## src/rtl/svi_byte_fifo.sv

```systemverilog
// First-word-fall-through byte FIFO with level/full/empty status and a sticky drop flag.
// Optional push counter and high-water mark are built only when SVI_FIFO_STATS_EN is defined.
module svi_byte_fifo #(
    parameter  int DEPTH = 8,
    parameter  int DW    = 8,
    localparam int LW    = $clog2(DEPTH) + 1
) (
    input  logic          i_clk,
    input  logic          i_rst,
    input  logic [DW-1:0] i_data,
    input  logic          i_valid,
    output logic          o_ready,
    output logic [DW-1:0] o_data,
    output logic          o_valid,
    input  logic          i_ready,
    output logic [LW-1:0] o_level,
    output logic          o_full,
    output logic          o_empty,
    output logic          o_drop,
    output logic [15:0]   o_wr_count,
    output logic [LW-1:0] o_hwm
);
    localparam int AW = $clog2(DEPTH);

    typedef enum logic {
        ST_EMPTY    = 1'b0,
        ST_NONEMPTY = 1'b1
    } state_t;

    logic [DW-1:0] r_mem [DEPTH];
    logic [AW-1:0] r_wptr;
    logic [AW-1:0] r_rptr;
    logic [LW-1:0] r_level;
    logic          r_drop;
    state_t        r_state;
    state_t        w_state_next;
    logic [LW-1:0] w_level_next;
    logic          w_full;
    logic          w_valid;
    logic          w_push;
    logic          w_pop;

    // Status derives only from registered state, so no input reaches an output combinationally.
    assign w_full  = (r_level == LW'(DEPTH));
    assign w_valid = (r_state == ST_NONEMPTY);
    assign w_push  = i_valid && !w_full;
    assign w_pop   = w_valid && i_ready;

    always_comb begin
        w_level_next = r_level;
        w_state_next = r_state;
        if (w_push && !w_pop) begin
            w_level_next = r_level + LW'(1);
        end else if (w_pop && !w_push) begin
            w_level_next = r_level - LW'(1);
        end
        if (w_level_next == '0) begin
            w_state_next = ST_EMPTY;
        end else begin
            w_state_next = ST_NONEMPTY;
        end
    end

    always_ff @(posedge i_clk) begin
        if (i_rst) begin
            r_state <= ST_EMPTY;
            r_level <= '0;
            r_wptr  <= '0;
            r_rptr  <= '0;
            r_drop  <= 1'b0;
        end else begin
            r_state <= w_state_next;
            r_level <= w_level_next;
            if (w_push) begin
                r_wptr <= r_wptr + AW'(1);
            end
            if (w_pop) begin
                r_rptr <= r_rptr + AW'(1);
            end
            if (i_valid && w_full) begin
                r_drop <= 1'b1;
            end
        end
    end

    // Storage is left untouched by reset; the cleared pointers make old entries unreachable.
    always_ff @(posedge i_clk) begin
        if (w_push) begin
            r_mem[r_wptr] <= i_data;
        end
    end

    assign o_data  = r_mem[r_rptr];
    assign o_valid = w_valid;
    assign o_ready = !w_full;
    assign o_full  = w_full;
    assign o_empty = (r_state == ST_EMPTY);
    assign o_level = r_level;
    assign o_drop  = r_drop;

`ifdef SVI_FIFO_STATS_EN
    logic [15:0]   r_wr_count;
    logic [LW-1:0] r_hwm;

    always_ff @(posedge i_clk) begin
        if (i_rst) begin
            r_wr_count <= '0;
            r_hwm      <= '0;
        end else begin
            if (w_push && (r_wr_count != 16'hFFFF)) begin
                r_wr_count <= r_wr_count + 16'd1;
            end
            if (w_level_next > r_hwm) begin
                r_hwm <= w_level_next;
            end
        end
    end

    assign o_wr_count = r_wr_count;
    assign o_hwm      = r_hwm;
`else
    assign o_wr_count = '0;
    assign o_hwm      = '0;
`endif

endmodule

```

## config.mk

```make
export PLATFORM = ihp-sg13g2
export DESIGN_NAME = svi_byte_fifo
export DESIGN_NICKNAME = d
export VERILOG_FILES = /design/src/rtl/svi_byte_fifo.sv
export SDC_FILE = /design/constraint.sdc
export NUM_CORES = 1
export LEC_CHECK = 0
export BUFFER_PORTS_ARGS = -buffer_cell sg13g2_buf_2
export CAP_MARGIN = 30
export CORE_MARGIN = 24
export CORE_UTILIZATION = 52
export DETAILED_ROUTE_END_ITERATION = 7
export PLACE_DENSITY_LB_ADDON = 0.08
export SETUP_SLACK_MARGIN = 0.2
export SLEW_MARGIN = 10
export SYNTH_ARGS = -nofsm -noshare
export SYNTH_HDL_FRONTEND = slang
export SYNTH_SLANG_ARGS = --single-unit
export TNS_END_PERCENT = 100
```

## constraint.sdc

```tcl
create_clock -name i_clk -period 1.21 [get_ports i_clk]
set_input_delay 0.121 -clock i_clk [delete_from_list [all_inputs] [get_ports i_clk]]
set_output_delay 0.121 -clock i_clk [all_outputs]
set_load 0.01 [all_outputs]
```

[Yosys cells after proc, flatten, opt, wreduce, memory -nomap -nowiden]
Memories as Yosys holds them, arrays and structs flattened. A register that Yosys moved wholly into a read port is not among the register bits.
Index checks and enable logic that the tools add are counted.
Cells by class
  muxes and demuxes: 7
  shifts and indexed selects: 0
  $add $sub $neg: 4
  divide/modulo/power cells: 0
  multipliers: 0
  equal/unequal tests: 1
  reductions and logical operators: 9
  bitwise operators: 1
  magnitude comparators: 0
Operator list (number)
  4-bit two-way mux: 2
  3-bit by 1-bit adder with 3-bit output, second input constant: 2
  3-bit two-way mux: 2
  1-bit logical AND: 5
  4-bit by 1-bit adder with 4-bit output, second input constant: 1
  4-bit equality test, second input constant: 1
  4-bit logical NOT: 1
  4-bit by 1-bit subtractor with 4-bit output, second input constant: 1
  1-bit logical NOT: 3
  1-bit two-way mux: 3
  1-bit inverter: 1
Storage, ports and cells
  RAM bits: 64
  input port bits: 12
  memories kept: 1
  latch bits: 0
  flip-flop bits (word level): 12
  memory bits (read-only): 0
  output and inout port bits: 37
Memory list
  r_mem: words 8, width 8, rd ports 1, clocked after Yosys merged registers in 1, wr ports 1, line 30  | logic [DW-1:0] r_mem [DEPTH];

[Logic depth before layout (Yosys ltp)]
Gate-level depths: netlist (run 1).
  word-level depth: 9
  mapped depth: 8
  mapped depth without buffers: 6

[Worst setup path before layout (run 1)]
Ideal clock, no wire load.
  kind: register to register
  start: register r_level[0] (netlist: o_level[0])
  end: memory r_mem[0][1]
  slack: -0.041 ns
  data arrival time: 1.129 ns
  stages on the path, launching flop included: 7
  data required time: 1.087 ns
  path buffers: 1
  clock period less this slack: 1.251 ns
  cells stage by stage: dfrbpq_1 > or2_2 > o21ai_1 > or2_1 > buf_4 > nor3_2 > mux2_2
On the way
  word-level cells in the longest chain between the ends: 5
RTL lines
  from (decl): line 33  | logic [LW-1:0] r_level;
  from (signal assigned): line 73  | r_level <= w_level_next;
  4-bit equality test: line 44  | assign w_full = (r_level == LW'(DEPTH));
  1-bit logical NOT: line 46  | assign w_push = i_valid && !w_full;
  1-bit logical AND: line 46
  1-bit two-way mux: line 88  | if (w_push) begin
  1-bit two-way mux (not written as such): line 89  | r_mem[r_wptr] <= i_data;
  to (decl): line 30
No other way between the ends.

==> metrics, run 1 <==
vias per cell=5.21; Worst-path clk slew=0.03 ns; WL per Instance=24.9 µm; cell leakage power=308 nW; failing checks=fanout limit, setup timing; pins over their fanout limit=1; CP max FO=8; count leader, synth=dfrbpq_1; Metal2 WL=5960 µm; yosys warns=1; number of routed nets with antenna violations=0; share of layout cells above drive strength 1=22.2%; level count of the clock H-tree=4; Initial Util=54.3%; vias in the first global route=~2500; Crit-path slowest cell=mux4_1; Max IR drop VDD=0.00999 V; Vert. Die Dim=162 µm; area leader, netlist=dfrbpq_1; critical path's largest stage delay=0.24 ns; crit end category=output pin; ant diodes=0; syn_area_per_cell=25.3 µm²; area share of the largest cell type after synthesis=57.2%; status=complete, but fails checks; wire length on Metal4=~58 µm; worst-skew pair later-pin latency=0.34 ns; hold slack=around 0.019 ns; Worst Skew=0.00585 ns; routed wire length=10800 µm; f_max=slightly above 800 MHz; fin crit period=about 1.2 ns; Seq/Total Area, Yosys=57.2%; nets=about 430; Ports=49; core area=0.0125 mm²; largest net degree at the start of global routing=17; Cell variety after synth=32; row count=29; maxcap violations=0; All-Layer GR Usage=6.00%; Final setup violation count=8; Critical Path Start Type=flip-flop; Max Slew Vio Count=0; pwr/cell area=919 mW/mm²; top_reg_cell synth=dfrbpq_1; Layout Area Growth over Synthesis=25.9%; Register Area=0.00388 mm²; Metal3 WL=4750 µm; Die ar.=roughly 0.026 mm²; final worst slack=-0.0194 ns; WP data arrival=1.11 ns; Post-Syn Area=between 0.006 and 0.007 mm²; first-pass GRT wire length=between 15000 and 20000 µm; max_slew headroom=between 80% and 90%; Multi-input gate area=0.00253 mm²; synthesis-stage register bit count=a little under 80; CP Cell Sequence=buf_8, mux4_1, mux2_1, buf_2; Cells after Synth=267; number of fillers in the final layout=roughly 560; Worst Tran Pin Value=0.325 ns; DIE WIDTH=162 µm; HPWL after detailed placement=between 7000 and 8000 µm; DRC Markers=0; initial detailed-routing violation count=99; initial antenna violation count=0; clk sinks=79; Synth area leaders=dfrbpq_1 (57%), mux2_1 (18%), mux4_1 (9.0%), buf_1 (2.6%), mux2_2 (2.1%); clock buffer depth=2; Worst Hold Class=in2reg; Layout Cells excl Fill=432; tap cells=0; CTS tree=built; GR Overflow Total=0; final hold violations=0; CP Class=reg2out; Placed Instances=379; gpl congestion=0.493; critical path data required time=about 1.1 ns; IO Port Bufs=28; top post-synthesis cells by count=dfrbpq_1 (79), mux2_1 (66), buf_1 (24), mux4_1 (16), nor2_1 (11); RSZ-0062 raised after global routing=yes; period utilisation layout=102%; DRT Pass-1 Iters=4; Inserted Clock Buffers=17; Root Driver=buf_4; via count=2250
[area by class of cell]
| type | count | share of cell area [%] |
|---|---|---|
| Sequential cell | 79 | 45.6 |
| Multi-Input combinational cell | 143 | 29.7 |
| Timing Repair Buffer | 70 | 9.86 |
| Tie cell | 99 | 8.43 |
| Clock buffer | 31 | 5.79 |
| Inverter | 9 | 0.596 |
| Clock inverter | 1 | 0.0639 |
[kinds of logic (layout without fill, tap and decap cells)]
logic type,Yosys count,count (layout),share of synthesized area [%]
buf+inv,43,111,5.55
compound gates,11,11,1.71
mux,89,89,28.8
other cells,2,99,0.214
xor+xnor,6,6,1.29
flops,79,79,57.2
simple gates,37,37,5.28
[layout by cell type (no fill, tap or decap), types with 2 or more instances in the layout]
| cell | instances |
|---|---|
| inv_1 | 9 |
| nand2_1 | 2 |
| mux2_2 | 7 |
| buf_2 | 37 |
| nand2b_1 | 2 |
| or2_2 | 2 |
| nor2_1 | 9 |
| tielo | 20 |
| nand4_1 | 2 |
| dfrbpq_2 | 6 |
| buf_1 | 30 |
| xnor2_1 | 2 |
| tiehi | 79 |
| buf_4 | 4 |
| nor2_2 | 2 |
| a21o_1 | 2 |
| nand3_1 | 6 |
| mux2_1 | 66 |
| dfrbpq_1 | 73 |
| a21oi_1 | 4 |
| xor2_1 | 4 |
| or2_1 | 2 |
| a22oi_1 | 2 |
| nor3_2 | 3 |
| mux4_1 | 16 |
| buf_8 | 28 |
[layer usage]
metal | vias to the layer above | global-route usage, % | part of all wire, %
Metal3 | 23 | 9.30 | 44
Metal2 | 989 | 15.4 | 55
Metal4 | 2 | 0 | 0.54
Metal5 | - | 0 | 0.0093
Metal1 | 1236 | - | -
[state kept, by name, indices dropped and copies added, names as in the netlist, named ones only]
register  flops
o_drop        1
o_level       4
o_valid       1
r_mem        64
r_rptr        3
r_wptr        3
[metrics by stage]
step                util (%)  TNS (ns)  worst slack, ns  area (µm²)  power (mW)
floorplan                  -    -0.282          -0.0106        7490        5.49
global placement        61.1         0           0.0491        7620        5.89
detailed placement      61.1         0           0.0412        7620        5.91
CTS                     67.3    -0.229          -0.0363        8400        7.84
global route            68.3    -0.656           -0.102        8520        8.18
finish                  68.3   -0.0890          -0.0194        8520        7.83
[power breakdown]
| part | switching, mW | internal [mW] |
|---|---|---|
| registers | 0.229 | 4.36 |
| clock network | 0.704 | 1.13 |
| logic | 0.534 | 0.877 |
| total | 1.47 | 6.36 |
[timing repair]
action / CTS / global route
setup endpoints to repair: 76 / 79
endpoints found under the hold margin: 1 / 0
hold buffers: 1 / 0
setup buffers: 14 / 6
resized for setup: 30 / 10
pin swaps: 6 / 4
[worst paths after layout]
check / slack (ns) / start / cells after the start / end
max reg2reg: 0.08 / o_level[1]$_SDFF_PP0_ / 9 / r_mem[1][3]$_DFFE_PP_
max: -0.02 / flip-flop / 4 / o_data[3]
min reg2reg: 0.28 / o_drop$_SDFFE_PP0P_ / 2 / o_drop$_SDFFE_PP0P_
min: 0.02 / i_valid / 3 / o_drop$_SDFFE_PP0P_
[worst max-delay path, delay by kind of cell, from the launching register on]
family   cells  cell delay, ns
flops        1            0.21
buf+inv      2            0.21
mux          2            0.36
Note: power is estimated with default switching activity, not from simulation.
==> run 2, diff against run 1 <==
Settings changed: BUFFER_PORTS_ARGS -buffer_cell sg13g2_buf_2 to default, CORE_UTILIZATION 52 to 55, DONT_BUFFER_PORTS from default to 1.
==> run 2 against run 1 <==
Effect of this change: the run still ends with fanout limit, setup timing unresolved; sequential power is essentially flat; critical path depth shrank 1; combinational power shrank 13%; die area shrank 3.9%; clock skew shrank 0.0026 ns; design area shrank 2.1%; final cell count shrank 4.6%.
==> metrics, run 2 (synthesized netlist as in run 1, its figures left out) <==
CP Cell Sequence=buf_4, mux4_1, mux2_2; Crit-path slowest cell=mux4_1; wire length on Metal4=162 µm; pins over their fanout limit=1; CTS tree=built; GR Overflow Total=0; WL per Instance=26.7 µm; worst path bufs/invs=1; nets=411; clk sinks=79; Top delay family on crit path=multiplexers; max reg flops=64; All-Layer GR Usage=6.15%; Worst Min Path Start=i_valid; failing checks=fanout limit, setup timing; maxcap violations=0; Root Driver=buf_4; Design Power=7.65 mW; part of the power in registers=60.0%; Final setup violation count=1; Metal2 WL=5860 µm; period utilisation layout=100%; worst-skew pair later-pin latency=roughly 0.33 ns; initial antenna violation count=0; CP max FO=4; ant diodes=0; largest net degree at the start of global routing=17; gpl congestion=about 0.53; Worst Hold Class=in2reg; sw power=1.42 mW; number of fillers in the final layout=499; pwr/cell area=918 mW/mm²; Metal3 WL=4990 µm; IO Port Bufs=0; core area=about 0.012 mm²; routed wire length=between 10000 and 15000 µm; cell leakage power=271 nW; initial detailed-routing violation count=about 130; DRT Pass-1 Iters=4; Most flops, register=r_mem; Max Slew Vio Count=0; Vert. Die Dim=159 µm; level count of the clock H-tree=4; number of routed nets with antenna violations=0; tap cells=0; DP Area=0.00740 mm²; power share of the combinational group=roughly 16%; Layout Area Growth over Synthesis=23.2%; Design Area, Final=0.00834 mm²; internal power=6.23 mW; Initial Util=57.7%; critical path data required time=1.09 ns; DIE WIDTH=159 µm; max_slew headroom=87.0%; top routing layer in use=Metal5; share of total power in the clock network=23.9%; r2r startpoint=o_level[1]$_SDFF_PP0_; Sw Share=between 15 and 20%; DRC Markers=0; Critical Path Start Type=flip-flop; crit end category=output pin; clock buffer depth=2; Worst Tran Pin Value=0.326 ns; final hold violations=0; f_max=826 MHz; Worst Skew=0.00320 ns; vias in the first global route=approximately 2400; CP Class=reg2out; most common cell after layout, fill and taps aside=tiehi; row count=28; hold slack=0.0489 ns; Ports=between 40 and 50; fin crit period=1.21 ns; RSZ-0062 raised after global routing=yes; vias per cell=5.44; Worst-path clk slew=0.03 ns; Inserted Clock Buffers=17; HPWL after detailed placement=7750 µm; Die ar.=0.0253 mm²; WP data arrival=1.09 ns; Max IR drop VDD=0.0109 V; share of layout cells above drive strength 1=between 10% and 20%; critical path's largest stage delay=0.24 ns; final worst slack=-0.000165 ns; first-pass GRT wire length=17200 µm; via count=2240; status=complete, but fails checks; commonest non-fill, non-tap cells in the layout=tiehi (79), dfrbpq_1 (74), mux2_1 (63)
run 2: power groups by stage:
stage	clock network, mW	registers [mW]	logic [mW]
2_1_floorplan	0	4.55	0.937
3_3_place_gp	0	4.61	1.11
3_5_place_dp	0	4.62	1.12
4_1_cts	1.86	4.60	1.22
5_1_grt	1.98	4.64	1.37
6_report	1.83	4.59	1.23
run 2: what timing repair did:
| action | CTS | global route |
|---|---|---|
| resized for setup | 35 | 8 |
| pin swaps | 7 | 4 |
| hold buffers | 11 | 0 |
| setup buffers | 7 | 1 |
| endpoints found under the setup margin | 76 | 79 |
| hold endpoints to repair | 79 | 0 |
run 2: worst paths after layout:
| check | to | slack [ns] | depth (start not counted) |
|---|---|---|---|
| worst max register to register | r_mem[4][3]$_DFFE_PP_ | 0.08 | 6 |
| worst min register to register | o_drop$_SDFFE_PP0P_ | 0.32 | 2 |
| worst max-delay path | o_data[1] | -0.0002 | 3 |
| worst min-delay path | o_level[2]$_SDFF_PP0_ | 0.05 | 4 |
run 2: worst min-delay path: stages:
cell and delay [ns]:
inv_1 0.02, a21oi_1 0.06, a22oi_1 0.10, inv_1 0.05
run 2: per-stage QoR:
stage                      TNS (ns)  setup WS (ns)  std cells  utilization (%)
after floorplan              -0.282        -0.0106        364                -
after global placement            0         0.0722        359             63.0
after detailed placement          0         0.0569        359             63.0
after CTS                   -0.0626        -0.0161        409             70.6
after global routing         -0.405        -0.0647        412             71.1
final                     -0.000165      -0.000165        412             71.1
run 2: cell type report:
class	count	area (µm²)	area share [%]
Multi-Input combinational cell	143	2520	30.3
Timing Repair Buffer	50	668	8.01
Inverter	9	50.8	0.609
Clock buffer	31	494	5.92
Tie cell	99	719	8.62
Clock inverter	1	5.44	0.0653
Sequential cell	79	3880	46.5
run 2: per-layer routing:
layer   vias up  GRT usage (%)
Metal1     1195              -
Metal2     1017           15.4
Metal3       26           9.82
Metal4        2              0
Metal5        -              0
==> run 3, diff against run 2 <==
Settings changed: ABC_AREA from default to 1, CORE_UTILIZATION 55 to 56.
==> run 3 against run 2 <==
Effect of this change: the flow still finishes with violations (fanout limit, setup timing); die area grew 0.81%; non-clock buffer count is 15 higher; design area is 9.7% higher; register-to-register slack worse by 0.03 ns; clock-buffer cell count stayed put; first-iteration DRC count up 98%; worst setup slack worse by 0.073 ns; via count increased by 46%; highest routed layer is now Metal4.
==> metrics, run 3 <==
Top delay family on crit path=compound AO/OA/AOI/OAI gates; f_max=780 MHz; DP Area=0.00759 mm²; Worst-path clk slew=0.04 ns; All-Layer GR Usage=7.22%; Most flops, register=r_mem; initial antenna violation count=0; Die ar.=0.0255 mm²; r2r startpoint=o_level[3]$_SDFF_PP0_; Hold EP=r_mem[7][0]$_DFFE_PP_; vias per cell=5.47; top_reg_cell synth=dfrbpq_1; period utilisation layout=106%; DIE WIDTH=about 160 µm; flop2flop setup slack=roughly 0.05 ns; maxcap violations=0; nets=597; CP Class=reg2out; Worst Hold Class=in2reg; vias in the first global route=3244; Crit-path slowest cell=dfrbpq_2; Cell variety after synth=23; Crit path depth=6; core area=roughly 0.012 mm²; Worst Min Path Start=i_data[0]; Synth area leaders=dfrbpq_1 (56%), o21ai_1 (14%), nand2_1 (7.5%), nor2_1 (3.7%), a21oi_1 (3.4%); area leader, netlist=dfrbpq_1; CP Cell Sequence=inv_4, buf_8, buf_8, o21ai_1, o21ai_1, mux2_1; Core Util, Final=roughly 78%; pwr/cell area=about 900 mW/mm²; Initial Util=59.1%; WL per Instance=22.8 µm; number of routed nets with antenna violations=0; gpl congestion=0.517; cell leakage power=240 nW; worst path bufs/invs=3; Vert. Die Dim=between 150 and 200 µm; DRC Markers=0; Design Area, Final=between 0.009 and 0.01 mm²; initial detailed-routing violation count=252; Seq/Total Area, Yosys=roughly 56%; syn_area_per_cell=15.7 µm²; sum of negative setup slack=-0.263 ns; Reg2Reg Depth=10; Final setup violation count=7; Design Power=~8 mW; top post-synthesis cells by count=o21ai_1 (105), dfrbpq_1 (79), nand2_1 (72), inv_1 (39), nor2_1 (36); status=complete, but fails checks; Max Slew Vio Count=0; Max IR drop VDD=0.0115 V; count leader, synth=o21ai_1; pins over their fanout limit=1; Multi-input gate area=0.00265 mm²; CTS tree=built; CP max FO=7; max reg flops=64; synthesis-stage register bit count=79; via count=3270; ant diodes=0; critical path data required time=roughly 1.1 ns; area share of the largest cell type after synthesis=55.5%; Register Area=0.00388 mm²; final worst slack=-0.0728 ns; final hold violations=0; number of fillers in the final layout=between 400 and 500; WP data arrival=1.16 ns; RSZ-0062 raised after global routing=yes; DRT Pass-1 Iters=4; row count=28; largest net degree at the start of global routing=17; crit end category=output pin; GR Overflow Total=0; HPWL after detailed placement=9560 µm; clock buffer depth=2; failing checks=fanout limit, setup timing; Root Driver=buf_4; Post-Syn Area=0.00697 mm²; critical path's largest stage delay=0.20 ns; fin crit period=1.28 ns; tap cells=0; worst-skew pair later-pin latency=~0.34 ns; hold depth=2; most common cell after layout, fill and taps aside=o21ai_1; Ports=49; routed wire length=13700 µm; Inserted Clock Buffers=17; share of layout cells above drive strength 1=24.6%; first-pass GRT wire length=21000 µm; Critical Path Start Type=flip-flop; Worst Skew=0.00488 ns; Crit Reg-Reg Endpoint=r_mem[2][4]$_DFFE_PP_; yosys warns=1; Layout Area Growth over Synthesis=31.2%; IO Port Bufs=0; max_slew headroom=around nine tenths; Cells after Synth=445; Worst Tran Pin Value=0.296 ns; clk sinks=79; level count of the clock H-tree=4; commonest non-fill, non-tap cells in the layout=o21ai_1 (105), tiehi (79), dfrbpq_1 (72); DP Worst Slack=0.0139 ns
-- run 3: layout make-up --
class / instances / area share [%]
timing repair buffer: 65 / 12.2
clock inverter: 1 / 0.0595
clock buffer: 31 / 5.40
tie: 99 / 7.86
inverter: 43 / 3.02
multi-input combinational: 280 / 29.0
sequential: 79 / 42.5
-- run 3: stage by stage --
| step | hold slack (ns) | std cells |
|---|---|---|
| detailed placement | 0.182 | 538 |
| global route | 0.0113 | 598 |
| CTS | 0.0302 | 584 |
| finish | 0.0302 | 598 |
| floorplan | 0.177 | 542 |
| global placement | 0.181 | 538 |
-- run 3: timing repair --
action / in CTS / in global routing
setup buffers: 12 / 14
gates cloned: 0 / 0
hold buffers: 2 / 0
setup endpoints to repair: 74 / 81
endpoints found under the hold margin: 14 / 0
resized for setup: 88 / 62
pin swaps: 17 / 12
-- run 3: routing by layer --
layer	vias to the layer above	GRT usage (%)	wire length, µm	part of all wire (%)
Metal5	-	0	0	0
Metal4	0	0.0873	553	4.1
Metal2	1473	19.9	7990	59
Metal1	1692	-	-	-
Metal3	105	10.0	5110	37
-- run 3: cells by family (layout without fill, tap and decap cells) --
| logic type | Yosys count | in the layout | synth area share (%) |
|---|---|---|---|
| AOI/OAI and AO/OA | 132 | 132 | 17.3 |
| buffers and inverters | 84 | 140 | 9.16 |
| DFF | 79 | 79 | 55.5 |
| muxes | 8 | 8 | 2.08 |
| other | 2 | 99 | 0.208 |
| and+or+nand+nor | 140 | 140 | 15.8 |
-- run 3: report_power, final --
group          internal (mW)  switching [mW]
logic                  0.624           0.821
registers               4.43           0.271
clock network           1.13           0.720
-- run 3: worst max-delay path by stage --
stage / end / slack (ns) / start
finish: o_data[0] / -0.07 / flip-flop
floorplan: r_mem[7][6]$_DFFE_PP_ / 0.18 / o_level[3]$_SDFF_PP0_
CTS: o_data[7] / -0.06 / flip-flop
global placement: r_mem[2][6]$_DFFE_PP_ / 0.07 / o_level[3]$_SDFF_PP0_
global route: o_data[4] / -0.16 / flip-flop
detailed placement: r_mem[6][1]$_DFFE_PP_ / 0.01 / o_level[3]$_SDFF_PP0_
